## src/rtl/tvm_loop_nest_gen_pkg.sv

```systemverilog
// tvm_loop_defs: shared state encoding, depth limit and level slice macro
// for the nested loop iterator generator.
`ifndef TVM_LOOP_DEFS_SV
`define TVM_LOOP_DEFS_SV
`define TVM_LVL(vec, k, w) vec[(k)*(w) +: (w)]

package tvm_loop_defs;

    typedef enum logic [1:0] {
        ST_IDLE = 2'd0,
        ST_RUN  = 2'd1,
        ST_DONE = 2'd2
    } state_t;

    localparam int MAX_DEPTH = 8;

endpackage

`endif

```

## src/rtl/tvm_loop_level.sv

```systemverilog
// tvm_loop_level: one loop level with latched begin/end/step; wraps to begin
// and carries out when cur+step (one extra bit) reaches end.
module tvm_loop_level #(
    parameter int WIDTH = 8
) (
    input  logic             clk,
    input  logic             rst,
    input  logic             load,
    input  logic             carry_in,
    input  logic [WIDTH-1:0] cfg_begin,
    input  logic [WIDTH-1:0] cfg_end,
    input  logic [WIDTH-1:0] cfg_step,
    output logic [WIDTH-1:0] cur,
    output logic             last,
    output logic             carry_out,
    output logic             empty
);

    logic [WIDTH-1:0] r_beg;
    logic [WIDTH-1:0] r_end;
    logic [WIDTH-1:0] r_step;
    logic [WIDTH-1:0] r_cur;
    logic [WIDTH:0]   w_next;

    // extra carry bit keeps a large step near 2^WIDTH from wrapping below end
    assign w_next    = {1'b0, r_cur} + {1'b0, r_step};
    assign last      = w_next >= {1'b0, r_end};
    assign carry_out = carry_in & last;
    assign empty     = r_beg >= r_end;
    assign cur       = r_cur;

    always_ff @(posedge clk or negedge rst) begin
        if (!rst) begin
            r_beg  <= '0;
            r_end  <= '0;
            r_step <= '0;
            r_cur  <= '0;
        end else if (load) begin
            r_beg  <= cfg_begin;
            r_end  <= cfg_end;
            r_step <= (cfg_step == '0) ? {{(WIDTH-1){1'b0}}, 1'b1} : cfg_step;
            r_cur  <= cfg_begin;
        end else if (carry_in) begin
            r_cur  <= last ? r_beg : w_next[WIDTH-1:0];
        end
    end

endmodule

```

## src/rtl/tvm_loop_nest_gen.sv

```systemverilog
// tvm_loop_nest_gen: DEPTH-level nested loop iterator with valid/ready.
// Optional linear beat counter flat_idx under TVM_LOOP_FLAT_INDEX_EN.
module tvm_loop_nest_gen
    import tvm_loop_defs::*;
#(
    parameter int DEPTH = 2,
    parameter int WIDTH = 8
) (
    input  logic                   clk,
    input  logic                   rst,
    input  logic                   start,
    input  logic                   abort,
    input  logic [DEPTH*WIDTH-1:0] cfg_begin,
    input  logic [DEPTH*WIDTH-1:0] cfg_end,
    input  logic [DEPTH*WIDTH-1:0] cfg_step,
    output logic                   busy,
    output logic                   iter_valid,
    input  logic                   iter_ready,
    output logic [DEPTH*WIDTH-1:0] iter,
    output logic [DEPTH-1:0]       iter_last,
`ifdef TVM_LOOP_FLAT_INDEX_EN
    output logic [DEPTH*WIDTH-1:0] flat_idx,
`endif
    output logic                   done
);

    state_t                 r_state;
    state_t                 w_nxt;
    logic                   w_load;
    logic                   w_adv;
    logic                   w_empty;
    logic [DEPTH:0]         w_carry;
    logic [DEPTH-1:0]       w_last;
    logic [DEPTH-1:0]       w_empty_v;
    logic [DEPTH*WIDTH-1:0] w_cur;

    if (DEPTH < 1 || DEPTH > MAX_DEPTH) begin : g_bad_depth
        $error("DEPTH out of range");
    end

    assign w_empty    = |w_empty_v;
    assign w_load     = (r_state == ST_IDLE) && start && !abort;
    assign w_adv      = (r_state == ST_RUN) && !w_empty && iter_ready && !abort;
    assign w_carry[0] = w_adv;

    for (genvar g = 0; g < DEPTH; g++) begin : g_lvl
        tvm_loop_level #(.WIDTH(WIDTH)) u_lvl (
            .clk       (clk),
            .rst       (rst),
            .load      (w_load),
            .carry_in  (w_carry[g]),
            .cfg_begin (`TVM_LVL(cfg_begin, g, WIDTH)),
            .cfg_end   (`TVM_LVL(cfg_end, g, WIDTH)),
            .cfg_step  (`TVM_LVL(cfg_step, g, WIDTH)),
            .cur       (`TVM_LVL(w_cur, g, WIDTH)),
            .last      (w_last[g]),
            .carry_out (w_carry[g+1]),
            .empty     (w_empty_v[g])
        );
    end

    always_ff @(posedge clk or negedge rst) begin
        if (!rst)
            r_state <= ST_IDLE;
        else
            r_state <= w_nxt;
    end

    // a zero-trip run spends one silent RUN cycle, so done lands two cycles after start
    always_comb begin
        w_nxt = ST_IDLE;
        unique case (r_state)
            ST_IDLE: w_nxt = w_load ? ST_RUN : ST_IDLE;
            ST_RUN:  w_nxt = abort ? ST_IDLE : (w_empty || w_carry[DEPTH]) ? ST_DONE : ST_RUN;
            default: w_nxt = ST_IDLE;
        endcase
    end

    always_comb begin
        busy       = (r_state == ST_RUN) || (r_state == ST_DONE);
        iter_valid = (r_state == ST_RUN) && !w_empty;
        done       = r_state == ST_DONE;
        iter       = iter_valid ? w_cur : '0;
        iter_last  = iter_valid ? w_last : '0;
    end

`ifdef TVM_LOOP_FLAT_INDEX_EN
    logic [DEPTH*WIDTH-1:0] r_flat;

    always_ff @(posedge clk or negedge rst) begin
        if (!rst)
            r_flat <= '0;
        else if (w_load || abort)
            r_flat <= '0;
        else if (w_adv)
            r_flat <= r_flat + {{(DEPTH*WIDTH-1){1'b0}}, 1'b1};
    end

    assign flat_idx = r_flat;
`endif

endmodule
```

## config.mk

```make
export PLATFORM = ihp-sg13g2
export DESIGN_NAME = tvm_loop_nest_gen
export DESIGN_NICKNAME = d
export VERILOG_FILES = /design/src/rtl/tvm_loop_nest_gen_pkg.sv /design/src/rtl/tvm_loop_level.sv /design/src/rtl/tvm_loop_nest_gen.sv
export SDC_FILE = /design/constraint.sdc
export NUM_CORES = 1
export LEC_CHECK = 0
export ABC_CLOCK_PERIOD_IN_PS = 3020
export BUFFER_PORTS_ARGS = -buffer_cell sg13g2_buf_2
export CAP_MARGIN = 40
export CORE_MARGIN = 20
export CORE_UTILIZATION = 50
export DETAILED_ROUTE_END_ITERATION = 8
export PLACE_DENSITY = 0.74
export SLEW_MARGIN = 10
export SYNTH_ARGS = -nofsm -noshare
export SYNTH_HDL_FRONTEND = slang
export SYNTH_HIERARCHICAL = 1
export SYNTH_SLANG_ARGS = --single-unit
```

## constraint.sdc

```tcl
create_clock -name clk -period 3.02 [get_ports clk]
set_input_delay 0.151 -clock clk [delete_from_list [all_inputs] [get_ports clk]]
set_output_delay 0.151 -clock clk [all_outputs]
set_load 0.01 [all_outputs]
```

Word-level counts from Yosys, hierarchy flattened --
Cells that the tools add are included.
Operators by class: $add $sub $neg 2, order comparisons 4, equality and inequality tests 2, mux-type cells 14, bitwise operators 2, reduce and logical (&&, ||, !) cells 15
Operators by type and width (count):
- 8-bit 2-to-1 mux | 8
- 8-bit by 8-bit adder with 9-bit output | 2
- 9-bit by 8-bit greater-or-equal comparator with 1-bit output | 2
- 8-bit greater-or-equal comparator | 2
- 8-bit zero test | 2
- 16-bit 2-to-1 mux | 1
- 2-bit 2-to-1 mux | 3
- 1-bit logical AND | 5
- 2-bit case mux with 2 select lines | 1
- 2-bit nonzero test | 2
- 1-bit AND | 2
- 2-bit by 1-bit == test with 1-bit output, second input constant | 1
- 2-bit == test, second input constant | 1
- 1-bit zero test | 2
- 2-bit zero test | 1
- 1-bit logical OR | 2
- 2-bit OR reduction | 1
- 1-bit 2-to-1 mux | 1
Word-level totals: register bits 66, input bits 53, word-level logic and storage cells 48

Logic depth before layout (Yosys ltp) --
Gate-level depths: netlist of the first run.
word-level depth 12, mapped depth 20

Cells and area by module --
Netlist of the first run, hierarchy kept.
By module, submodules not included:
- tvm_loop_level (g_lvl[1].u_lvl) | instances 1, cells an instance 259, area an instance 3864.6 sq um
- tvm_loop_level (g_lvl[0].u_lvl) | instances 1, cells an instance 259, area an instance 3811.7 sq um
- tvm_loop_nest_gen | instances 1, cells an instance 34, area an instance 417.3 sq um

Worst setup path before layout of the first run --
No wires, ideal clock.
path type register to register, start register g_lvl[0].u_lvl.r_cur[0], end register r_state[1], library setup time 0.123 ns, arrival 2.428 ns, data required time 2.897 ns, setup slack 0.469 ns, cell stages (with the launch flop) 19, path buffers 4, path through dfrbpq_1 -> a22oi_1 -> o21ai_1 -> a21oi_1 -> nor2_1 -> mux2_1 -> o21ai_1 -> nand4_1 -> nand4_1 -> nand4_1 -> buf_4 -> buf_8 -> nor2_2 -> and2_1 -> buf_1 -> buf_1 -> nor2b_1 -> or3_1 -> nor2b_1
Between the ends: cells in the longest elaborated chain, start to end 8
Ends and longest elaborated chain:
- from (decl) | RTL line tvm_loop_level.sv:22 | logic [WIDTH-1:0] r_cur;
- from (signal assigned) | RTL line tvm_loop_level.sv:42 | r_cur <= cfg_begin;
- from (signal assigned) | RTL line tvm_loop_level.sv:44 | r_cur <= last ? r_beg : w_next[WIDTH-1:0];
- 8-bit by 8-bit adder with 9-bit output | RTL line tvm_loop_level.sv:26 | assign w_next = {1'b0, r_cur} + {1'b0, r_step};
- 9-bit by 8-bit greater-or-equal comparator with 1-bit output | RTL line tvm_loop_level.sv:27 | assign last = w_next >= {1'b0, r_end};
- net w_last[0] | RTL line tvm_loop_nest_gen.sv:33 | logic [DEPTH-1:0] w_last;
- 1-bit AND | RTL line tvm_loop_level.sv:28 | assign carry_out = carry_in & last;
- net w_carry[1] | RTL line tvm_loop_nest_gen.sv:32 | logic [DEPTH:0] w_carry;
- 1-bit AND | RTL line tvm_loop_level.sv:28
- net w_carry[2] | RTL line tvm_loop_nest_gen.sv:32
- 1-bit logical OR | RTL line tvm_loop_nest_gen.sv:74 | ST_RUN: w_nxt = abort ? ST_IDLE : (w_empty || w_carry[DEPTH]) ? ST_DONE : ST_RUN;
- 2-bit 2-to-1 mux (2 in a row) | RTL line tvm_loop_nest_gen.sv:74
- 2-bit case mux with 2 select lines | RTL line tvm_loop_nest_gen.sv:72 | unique case (r_state)
- net w_nxt[1] | RTL line tvm_loop_nest_gen.sv:28 | state_t w_nxt;
- to (signal assigned) | RTL line tvm_loop_nest_gen.sv:66 | r_state <= w_nxt;
- to (decl) | RTL line tvm_loop_nest_gen.sv:27 | state_t r_state;
The timed path passes the listed nets, and every way through them passes these cells. A chain may end at the register's enable or synchronous reset.

Worst setup path in the final report of the first run --
start register g_lvl[1].u_lvl.r_cur[0], end output iter_last[1]
Between the ends: cells in the longest elaborated chain, start to end 3
Ends and longest elaborated chain:
- from (decl) | RTL line tvm_loop_level.sv:22
- from (signal assigned) | RTL line tvm_loop_level.sv:42
- from (signal assigned) | RTL line tvm_loop_level.sv:44
- 8-bit by 8-bit adder with 9-bit output | RTL line tvm_loop_level.sv:26
- 9-bit by 8-bit greater-or-equal comparator with 1-bit output | RTL line tvm_loop_level.sv:27
- net w_last[1] | RTL line tvm_loop_nest_gen.sv:33
- 2-bit 2-to-1 mux | RTL line tvm_loop_nest_gen.sv:84 | iter_last = iter_valid ? w_last : '0;
- to (decl) | RTL line tvm_loop_nest_gen.sv:20 | output logic [DEPTH-1:0] iter_last,
The timed path passes the listed nets, and every way through them passes these cells.

==> results of run 1 <==
==> worst reg2reg max path, stage by stage, from the launching register on <==
cell,delay [ns]
sg13g2_dfrbpq_1,0.25
sg13g2_a22oi_1,0.15
sg13g2_o21ai_1,0.26
sg13g2_a21oi_1,0.17
sg13g2_nor2_1,0.15
sg13g2_mux2_1,0.20
sg13g2_o21ai_1,0.09
sg13g2_nand4_1,0.25
sg13g2_nand4_1,0.11
sg13g2_nand4_1,0.17
sg13g2_nor2_2,0.08
sg13g2_and2_1,0.15
sg13g2_buf_1,0.16
sg13g2_buf_1,0.17
sg13g2_nand2b_1,0.10
sg13g2_a21oi_1,0.06
sg13g2_a21oi_1,0.07
sg13g2_nand3_1,0.07
==> routing by layer <==
layer / part of all wire / vias up / GRT usage
Metal2: 0.52 / 2085 / 0.2134
Metal4: 0.035 / 2 / 0
Metal5: 0 / - / 0
Metal1: - / 2328 / -
Metal3: 0.45 / 154 / 0.1388
==> final cells by class <==
class	count	area, um2	share of cell area
Clock inverter	14	76.20	0.007697
Sequential cell	66	3233	0.3266
Timing Repair Buffer	155	1588	0.1603
Multi-Input combinational cell	432	4433	0.4477
Clock buffer	17	391.9	0.03958
Inverter	32	179.6	0.01814
==> per-stage QoR <==
| stage | util | total power, uW | cells |
|---|---|---|---|
| 2_1_floorplan | - | 2932 | 552 |
| 3_3_place_gp | 0.5732 | 3236 | 641 |
| 3_5_place_dp | 0.5732 | 3291 | 641 |
| 4_1_cts | 0.6293 | 4002 | 696 |
| 5_1_grt | 0.6460 | 4339 | 716 |
| 6_report | 0.6460 | 4108 | 716 |
==> cell usage after synthesis <==
library cell / count / share of area
sg13g2_o21ai_1: 68 / 0.076
sg13g2_dfrbpq_1: 66 / 0.40
sg13g2_nand2_1: 60 / 0.054
sg13g2_nor2_1: 32 / 0.029
sg13g2_inv_1: 31 / 0.021
sg13g2_and2_1: 30 / 0.034
sg13g2_mux2_1: 28 / 0.063
sg13g2_nand3_1: 26 / 0.029
sg13g2_a21oi_1: 24 / 0.027
sg13g2_nand4_1: 19 / 0.026
sg13g2_nor2b_1: 18 / 0.020
sg13g2_nor3_1: 18 / 0.020
sg13g2_xnor2_1: 17 / 0.030
sg13g2_a221oi_1: 12 / 0.022
sg13g2_a22oi_1: 12 / 0.016
sg13g2_buf_1: 12 / 0.011
sg13g2_or2_1: 10 / 0.011
sg13g2_nor4_1: 9 / 0.012
sg13g2_a21o_1: 8 / 0.013
sg13g2_and3_1: 8 / 0.013
sg13g2_nand2b_1: 8 / 0.0090
sg13g2_or3_1: 8 / 0.013
sg13g2_xor2_1: 7 / 0.013
sg13g2_buf_4: 5 / 0.0090
sg13g2_buf_8: 3 / 0.0087
sg13g2_nor4_2: 3 / 0.0081
sg13g2_or4_1: 3 / 0.0054
sg13g2_buf_2: 2 / 0.0022
sg13g2_a21oi_2: 1 / 0.0018
sg13g2_and4_1: 1 / 0.0018
sg13g2_inv_4: 1 / 0.0013
sg13g2_nand3b_1: 1 / 0.0016
sg13g2_nor2_2: 1 / 0.0013
==> power by group <==
| group | internal, uW | switching (uW) |
|---|---|---|
| sequential | 1530 | 213 |
| combinational | 703 | 984 |
| clock | 413 | 265 |
==> kinds of logic (layout without fill, tap and decap cells) <==
family / Yosys count / count (layout) / synth area share
buffers and inverters: 54 / 218 / 0.05291
XOR/XNOR: 24 / 24 / 0.04304
multiplexers: 28 / 28 / 0.06277
AND/OR/NAND/NOR: 255 / 255 / 0.2867
AO/OA/AOI/OAI: 125 / 125 / 0.1551
flip-flops: 66 / 66 / 0.3995
==> sequential cells by signal (all words and copies together) (netlist names) <==
register / cells
g_lvl.u_lvl/cur: 16
g_lvl.u_lvl/r_beg: 16
g_lvl.u_lvl/r_end: 16
g_lvl.u_lvl/r_step: 16
r_state: 2
==> worst max-delay path by stage <==
stage	startpoint	endpoint	slack, ns
after floorplan	g_lvl[0].u_lvl/cur[0]$_DFFE_PN0P_	r_state[1]$_DFF_PN0_	0.47
after global placement	g_lvl[0].u_lvl/cur[0]$_DFFE_PN0P_	g_lvl[1].u_lvl/cur[0]$_DFFE_PN0P_	0.39
after detailed placement	g_lvl[0].u_lvl/cur[0]$_DFFE_PN0P_	g_lvl[1].u_lvl/cur[0]$_DFFE_PN0P_	0.26
after CTS	g_lvl[1].u_lvl/cur[0]$_DFFE_PN0P_	iter_last[1]	0.07
after global routing	g_lvl[1].u_lvl/cur[0]$_DFFE_PN0P_	iter_last[1]	-0.03
final	g_lvl[1].u_lvl/cur[0]$_DFFE_PN0P_	iter_last[1]	0.19
==> layout by cell type (no fill, tap or decap) <==
master	synthesis	final
sg13g2_buf_2	2	75
sg13g2_o21ai_1	68	68
sg13g2_dfrbpq_1	66	66
sg13g2_nand2_1	60	60
sg13g2_inv_1	31	45
sg13g2_buf_1	12	44
sg13g2_dlygate4sd3_1	0	36
sg13g2_nor2_1	32	32
sg13g2_and2_1	30	30
sg13g2_mux2_1	28	28
sg13g2_nand3_1	26	26
sg13g2_a21oi_1	24	24
sg13g2_nand4_1	19	19
sg13g2_nor2b_1	18	18
sg13g2_nor3_1	18	18
sg13g2_xnor2_1	17	17
sg13g2_buf_8	3	16
sg13g2_a22oi_1	12	12
sg13g2_a221oi_1	12	12
sg13g2_or2_1	10	10
sg13g2_nor4_1	9	9
sg13g2_or3_1	8	8
sg13g2_nand2b_1	8	8
sg13g2_a21o_1	8	8
sg13g2_and3_1	8	8
sg13g2_xor2_1	7	7
sg13g2_nor4_2	3	3
sg13g2_or4_1	3	3
sg13g2_inv_4	1	1
sg13g2_buf_4	5	1
sg13g2_and4_1	1	1
sg13g2_nor2_2	1	1
sg13g2_nand3b_1	1	1
sg13g2_a21oi_2	1	1
==> repair_timing <==
action                                  4_1_cts  5_1_grt
hold buffers                                 24       12
resized for setup                             0        0
setup buffers                                 0        8
endpoints found under the setup margin        0        6
endpoints found under the hold margin        24       12
==> out/qor.log, run 1 <==
qor: yosys.yosysWarnings 5
qor: placed_design.place_area 8785 um2
qor: grt.track_usage 0.08591
qor: sta.setup_ws 0.1870 ns
qor: sta.max_slew.worst_pin.slew 0.4641 ns
qor: cts.ctsHtreeMaxLevel 4
qor: worst_setup_path.path_buf_inv 3
qor: final_layout.num-nets-final 757
qor: worst_setup_path.start_to_end_type_of_the_worst_setup_path flop to output port
qor: routing.wl_per_cell 25.30 um
qor: yosys.synth.yosys.seq_area_share 0.3995
qor: floorplan.floorplan.initialDensity 0.5281
qor: run.max_cap_viol_count 0
qor: min_path.hold_path.class input pin to flop
qor: routing.wirelength 18,110 um
qor: yosys.postSynthAreaPerCell 14.66 um2
qor: cts.cts.sink_count 66
qor: final_layout.stdcell_area 9901 um2
qor: worst_setup_path.r2r.worst_path.cells 17
qor: worst_setup_path.crit_path_launch_type flop
qor: placed_design.half_perimeter_wire_length_of_the_detailed_placement_result 13,730 um
qor: worst_setup_path.timing.rr.start g_lvl[0].u_lvl/cur[0]$_DFFE_PN0P_
qor: final_layout.layout.filler_cells 783
qor: sta.drv_slew 0
qor: floorplan.n_tap_cell 0
qor: cts.ctsLongestPathBuffers 2
qor: sta.period_share 0.9381
qor: pwr.ir_drop 6.344 mV
qor: placed_design.dpl_worst_slack 0.2562 ns
qor: routing.num_vias 4,569
qor: sta.fmax 353.0 MHz
qor: sta.fanout_violations 1
qor: run_status.outcome finished, violations left
qor: sta.clock_skew 0.003402 ns
qor: min_path.hold_start cfg_step[8]
qor: worst_setup_path.worst-endpoint-arrival 2.68 ns
qor: floorplan.floorplan.core_area 15,330 um2
qor: routing.average_via_count_per_standard_cell 6.381
qor: cts.worst_skew_pair.late_latency 0.33 ns
qor: grt.first_global_vias 4,434
qor: run_status.failed_checks fanout limit
qor: floorplan.die-height 167.2 um
qor: grt.grt.overflow.total 0
qor: worst_setup_path.cp_num_cells 13
qor: grt.antenna_found_initial 0
qor: grt.pin_count_of_the_biggest_net_entering_global_routing 17
qor: worst_setup_path.r2r_setup_slack 0.24 ns
qor: worst_setup_path.crit_slowest_cell sg13g2_a221oi_1
qor: pwr.pd_cells 414.9 nW/um2
qor: routing.wl_metal2 9403 um
qor: sta.grt_setup_unrepaired true
qor: yosys.synth_fp_nets 605
qor: floorplan.rows 32
qor: worst_setup_path.critical_path.top_delay_family compound AO/OA/AOI/OAI gates
qor: yosys.count_of_mapped_cells_out_of_synthesis 552
qor: yosys.synth_cell_types 33
qor: yosys.yosys_register_bits 66
qor: routing.violation_count_after_the_first_detailed_route_iteration 317
qor: placed_design.numPortBuffers 73
qor: cts.tritoncts.num_buffers 17
qor: routing.ant_nets 0
qor: final_layout.layout-area-overhead-vs-synth 22.33%
qor: yosys.syn-cell-area 8094 um2
qor: worst_setup_path.worst-endpoint-required 2.87 ns
qor: sta.setup_total_negative_slack 0 ns
qor: worst_setup_path.setup.worst_path.end_class output port
qor: routing.metal4RoutedLength 633 um
qor: final_layout.post_route_cells_drive_above_1_share 0.1369
qor: placed_design.gp_congestion 0.5172
qor: routing.drc 0
qor: worst_setup_path.rr_endpoint g_lvl[1].u_lvl/cur[0]$_DFFE_PN0P_
qor: routing.detail_route.first_pass.iterations 5
qor: routing.detailroute.wirelength.metal3 8074 um
qor: cts.root_buffer sg13g2_buf_4
qor: cts.tritoncts built
qor: worst_setup_path.crit_chain nand3_1 -> a21o_1 -> a221oi_1 -> nor3_1 -> a221oi_1 -> xnor2_1 -> nor4_1 -> nor4_2 -> buf_2 -> a21oi_2 -> inv_1 -> and2_1 -> buf_2
qor: sta.timing.max_slew.rel_slack 0.8149
qor: pwr.leakagePower 0.4026 uW
qor: sta.hold_violations 0
qor: sta.finalSetupViolCount 0
qor: floorplan.die_x 167.2 um
qor: grt.grt_first_pass_wirelength 28,120 um
qor: worst_setup_path.max_stage_delay 0.34 ns
qor: floorplan.floorplan.io_pins 74
qor: cts.clkSlewWorstSetupHoldPaths 0.03 ns
qor: sta.finalWorstPathRequiredPeriod 2.833 ns
qor: min_path.hold-path-cell-count 3
qor: min_path.hold_end g_lvl[1].u_lvl/r_step[0]$_DFFE_PN0P_
qor: final_layout.insertedDiodeCount 0
qor: floorplan.dieArea 27,970 um2
qor: worst_setup_path.critical_path_peak_fanout 8
qor: sta.hold_slack 0.01534 ns
(Power assumes the default switching activity.)
==> inputs of run 2 (changes only) <==
ABC_AREA = 1   (was unset)
PLACE_DENSITY = 0.75   (was 0.74)
==> run 2 against run 1 <==
The flow still finishes with violations (fanout limit). Critical path depth stayed put. Sequential power hardly changed. Clock skew is 0.0020 ns higher. Critical endpoint is now iter[0].
==> out/qor.log, run 2 <==
qor: grt.pin_count_of_the_biggest_net_entering_global_routing 17 [unchanged]
qor: routing.ant_nets 0 [unchanged]
qor: worst_setup_path.r2r_setup_slack 0.98 ns [+0.74 ns]
qor: sta.timing.max_slew.rel_slack 0.8158 [+0.0008970]
qor: worst_setup_path.start_to_end_type_of_the_worst_setup_path flop to output port
qor: sta.hold_violations 0 [unchanged]
qor: placed_design.half_perimeter_wire_length_of_the_detailed_placement_result 12,150 um [-11%]
qor: floorplan.n_tap_cell 0 [unchanged]
qor: final_layout.multi_input_area 3565 um2 [-20%]
qor: yosys.synth_top_flop_cell sg13g2_dfrbpq_1
qor: run_status.outcome finished, violations left
qor: routing.wirelength 15,610 um [-14%]
qor: routing.detailroute.wirelength.metal3 6213 um [-23%]
qor: pwr.leakagePower 0.3719 uW [-7.6%]
qor: worst_setup_path.setup.worst_path.end_class output port
qor: cts.clkSlewWorstSetupHoldPaths 0.03 ns [about the same]
qor: grt.first_global_vias 3,902 [-12%]
qor: yosys.postSynthAreaPerCell 13.95 um2 [-4.9%]
qor: yosys.synth_compound_gate_area_share 0.1128 [-0.04226]
qor: floorplan.die_x 160.8 um [-3.9%]
qor: placed_design.numPortBuffers 73 [unchanged]
qor: sta.finalSetupViolCount 0 [unchanged]
qor: yosys.synth_largest_type_area_fraction 0.4433 [+0.04386]
qor: routing.wl_per_cell 22.71 um [-10%]
qor: sta.clock_skew 0.005386 ns [+0.001985 ns]
qor: min_path.hold_end g_lvl[1].u_lvl/r_beg[7]$_DFFE_PN0P_
qor: worst_setup_path.crit_path_launch_type flop
qor: floorplan.floorplan.initialDensity 0.5166 [-0.01141]
qor: yosys.dominant_combinational_cell_family_by_area_after_synthesis simple AND/OR/NAND/NOR gates
qor: floorplan.floorplan.io_pins 74 [unchanged]
qor: final_layout.post_route_cells_drive_above_1_share 0.1994 [+0.06255]
qor: sta.period_share 0.7801 [-0.1580]
qor: grt.grt.overflow.total 0 [unchanged]
qor: final_layout.insertedDiodeCount 0 [unchanged]
qor: pwr.fin_total_pwr 3891 uW [-5.3%]
qor: yosys.synthXorXnorAreaFrac 0.03583 [-0.007216]
qor: worst_setup_path.worst-endpoint-arrival 2.20 ns [-0.48 ns]
qor: yosys.post-synth-top-area-cell sg13g2_dfrbpq_1
qor: floorplan.floorplan.core_area 14,120 um2 [-7.9%]
qor: worst_setup_path.worst-endpoint-required 2.87 ns [about the same]
qor: routing.detail_route.first_pass.iterations 4 [-1]
qor: yosys.yosys_register_bits 66 [unchanged]
qor: cts.root_buffer sg13g2_buf_4
qor: sta.setup_total_negative_slack 0 ns [unchanged]
qor: floorplan.die-height 160.8 um [-3.9%]
qor: cts.ctsHtreeMaxLevel 4 [unchanged]
qor: yosys.count_of_mapped_cells_out_of_synthesis 523 [-5.3%]
qor: routing.wl_metal2 8621 um [-8.3%]
qor: worst_setup_path.r2r.worst_path.cells 22 [+5]
qor: final_layout.final_common_cell sg13g2_nand2_1
qor: sta.max_slew.worst_pin.slew 0.4619 ns [-0.002250 ns]
qor: yosys.yosysWarnings 5 [unchanged]
qor: final_layout.ff_latch_area 3233 um2 [unchanged]
qor: worst_setup_path.critical_path.startpoint g_lvl[1].u_lvl/r_end[2]$_DFFE_PN0P_
qor: sta.drv_slew 0 [unchanged]
qor: sta.fanout_violations 1 [unchanged]
qor: worst_setup_path.timing.rr.start g_lvl[0].u_lvl/cur[0]$_DFFE_PN0P_
qor: yosys.ys_top_cells_by_area sg13g2_dfrbpq_1 (44%), sg13g2_nand2_1 (13%), sg13g2_o21ai_1 (5.7%), sg13g2_nand3_1 (5.3%), sg13g2_inv_1 (4.6%)
qor: cts.tritoncts.num_buffers 17 [unchanged]
qor: placed_design.gp_congestion 0.5382 [+4.1%]
qor: pwr.pd_cells 424.4 nW/um2 [+2.3%]
qor: pwr.ir_drop 7.266 mV [+15%]
qor: routing.metal4RoutedLength 771 um [+22%]
qor: final_layout.num-nets-final 728 [-3.8%]
qor: worst_setup_path.critical_path_peak_fanout 8 [unchanged]
qor: routing.num_vias 3,975 [-13%]
qor: routing.drc 0 [unchanged]
qor: yosys.synth.most_common_cell sg13g2_nand2_1
qor: yosys.syn-cell-area 7294 um2 [-9.9%]
qor: cts.tritoncts built
qor: yosys.synth_fp_nets 576 [-4.8%]
qor: final_layout.final_cell_mix sg13g2_nand2_1 (130), sg13g2_inv_1 (75), sg13g2_buf_2 (73), sg13g2_dfrbpq_1 (66), sg13g2_o21ai_1 (46)
qor: yosys.synth.yosys.seq_area_share 0.4433 [+0.04386]
qor: run_status.failed_checks fanout limit
qor: min_path.hold_path.class input pin to flop
qor: sta.fmax 424.5 MHz [+20%]
qor: cts.quantity_of_gates_resized_following_cts 0 [unchanged]
qor: routing.average_via_count_per_standard_cell 5.786 [-9.3%]
qor: sta.finalWorstPathRequiredPeriod 2.356 ns [-0.4771 ns]
qor: yosys.synth_commonest_cells sg13g2_nand2_1 (130), sg13g2_dfrbpq_1 (66), sg13g2_inv_1 (61), sg13g2_o21ai_1 (46), sg13g2_nand3_1 (43)
qor: cts.worst_skew_pair.late_latency 0.34 ns [about the same]
qor: yosys.synthesized_area_fraction_occupied_by_and_or_nand_nor_cells 0.3102 [+0.02352]
qor: cts.ctsLongestPathBuffers 2 [unchanged]
qor: worst_setup_path.rr_endpoint g_lvl[1].u_lvl/cur[1]$_DFFE_PN0P_
qor: floorplan.rows 31 [-3.1%]
qor: min_path.hold_start cfg_begin[15]
qor: floorplan.dieArea 25,850 um2 [-7.6%]
qor: final_layout.layout.filler_cells 733 [-6.4%]
qor: grt.grt_first_pass_wirelength 24,360 um [-13%]
qor: grt.track_usage 0.08248 [-0.003435]
qor: yosys.synth_cell_types 26 [-21%]
qor: final_layout.layout-area-overhead-vs-synth 25.70%
qor: min_path.hold-path-cell-count 3 [unchanged]
qor: run.max_cap_viol_count 0 [unchanged]
qor: yosys.synth_mux_area_frac 0.02985 [-0.03291]
qor: sta.grt_setup_unrepaired false
qor: grt.antenna_found_initial 0 [unchanged]
qor: routing.violation_count_after_the_first_detailed_route_iteration 238 [-25%]
qor: cts.cts.sink_count 66 [unchanged]
[run 2: worst max path at each step]
stage / end / slack, ns
2_1_floorplan: g_lvl[1].u_lvl/cur[1]$_DFFE_PN0P_ / 1.32
3_3_place_gp: iter[2] / 1.03
3_5_place_dp: iter[0] / 0.98
4_1_cts: iter[0] / 0.62
5_1_grt: iter[0] / 0.41
6_report: iter[0] / 0.66
[run 2: layer usage]
layer,track usage,vias up,part of all wire
Metal1,-,2069,-
Metal2,0.2198,1769,0.55
Metal3,0.1211,137,0.40
Metal4,0.001231,0,0.049
Metal5,0,-,0
[run 2: what timing repair did]
item | in CTS | in global routing
endpoints found under the hold margin | 34 | 6
setup buffers | 0 | 0
endpoints found under the setup margin | 0 | 0
hold buffers | 34 | 6
[run 2: worst max-delay path, cell delays in order (launching register included)]
cell	delay, ns
sg13g2_dfrbpq_1	0.21
sg13g2_inv_1	0.08
sg13g2_a22oi_1	0.09
sg13g2_o21ai_1	0.08
sg13g2_a22oi_1	0.09
sg13g2_o21ai_1	0.07
sg13g2_a22oi_1	0.10
sg13g2_a21o_1	0.10
sg13g2_a22oi_1	0.09
sg13g2_nor2_2	0.08
sg13g2_nand3_1	0.39
sg13g2_buf_1	0.27
sg13g2_nor2b_1	0.10
sg13g2_buf_2	0.11
[run 2: cells by family after synthesis]
| logic type | after synthesis |
|---|---|
| and+or+nand+nor | 267 |
| AOI/OAI and AO/OA | 84 |
| DFF | 66 |
| buffers and inverters | 76 |
| muxes | 12 |
| xor gates and xnor gates | 18 |
[run 2: area by class of cell]
type / count / area share
multi-input combinational: 381 / 0.3889
sequential: 66 / 0.3527
timing repair buffer: 147 / 0.1704
clock buffer: 17 / 0.04275
inverter: 62 / 0.03701
clock inverter: 14 / 0.008312
[run 2: power by group]
part / internal, uW / switching [uW] / total [uW]
Combinational: 624 / 872 / 1500
Sequential: 1560 / 165 / 1720
Clock: 413 / 259 / 672
Total: 2600 / 1300 / 3890
[run 2: metrics by stage]
| step | setup WS (ns) | util | cell area [um2] | std cells | hold slack (ns) |
|---|---|---|---|---|---|
| 2_1_floorplan | 1.320 | - | 7294 | 523 | 0.2466 |
| 3_3_place_gp | 1.028 | 0.5700 | 8047 | 616 | 0.3052 |
| 3_5_place_dp | 0.9848 | 0.5700 | 8047 | 616 | 0.3133 |
| 4_1_cts | 0.6192 | 0.6425 | 9070 | 681 | 0.0009306 |
| 5_1_grt | 0.4141 | 0.6494 | 9168 | 687 | 0.001270 |
| 6_report | 0.6641 | 0.6494 | 9168 | 687 | 0.01243 |
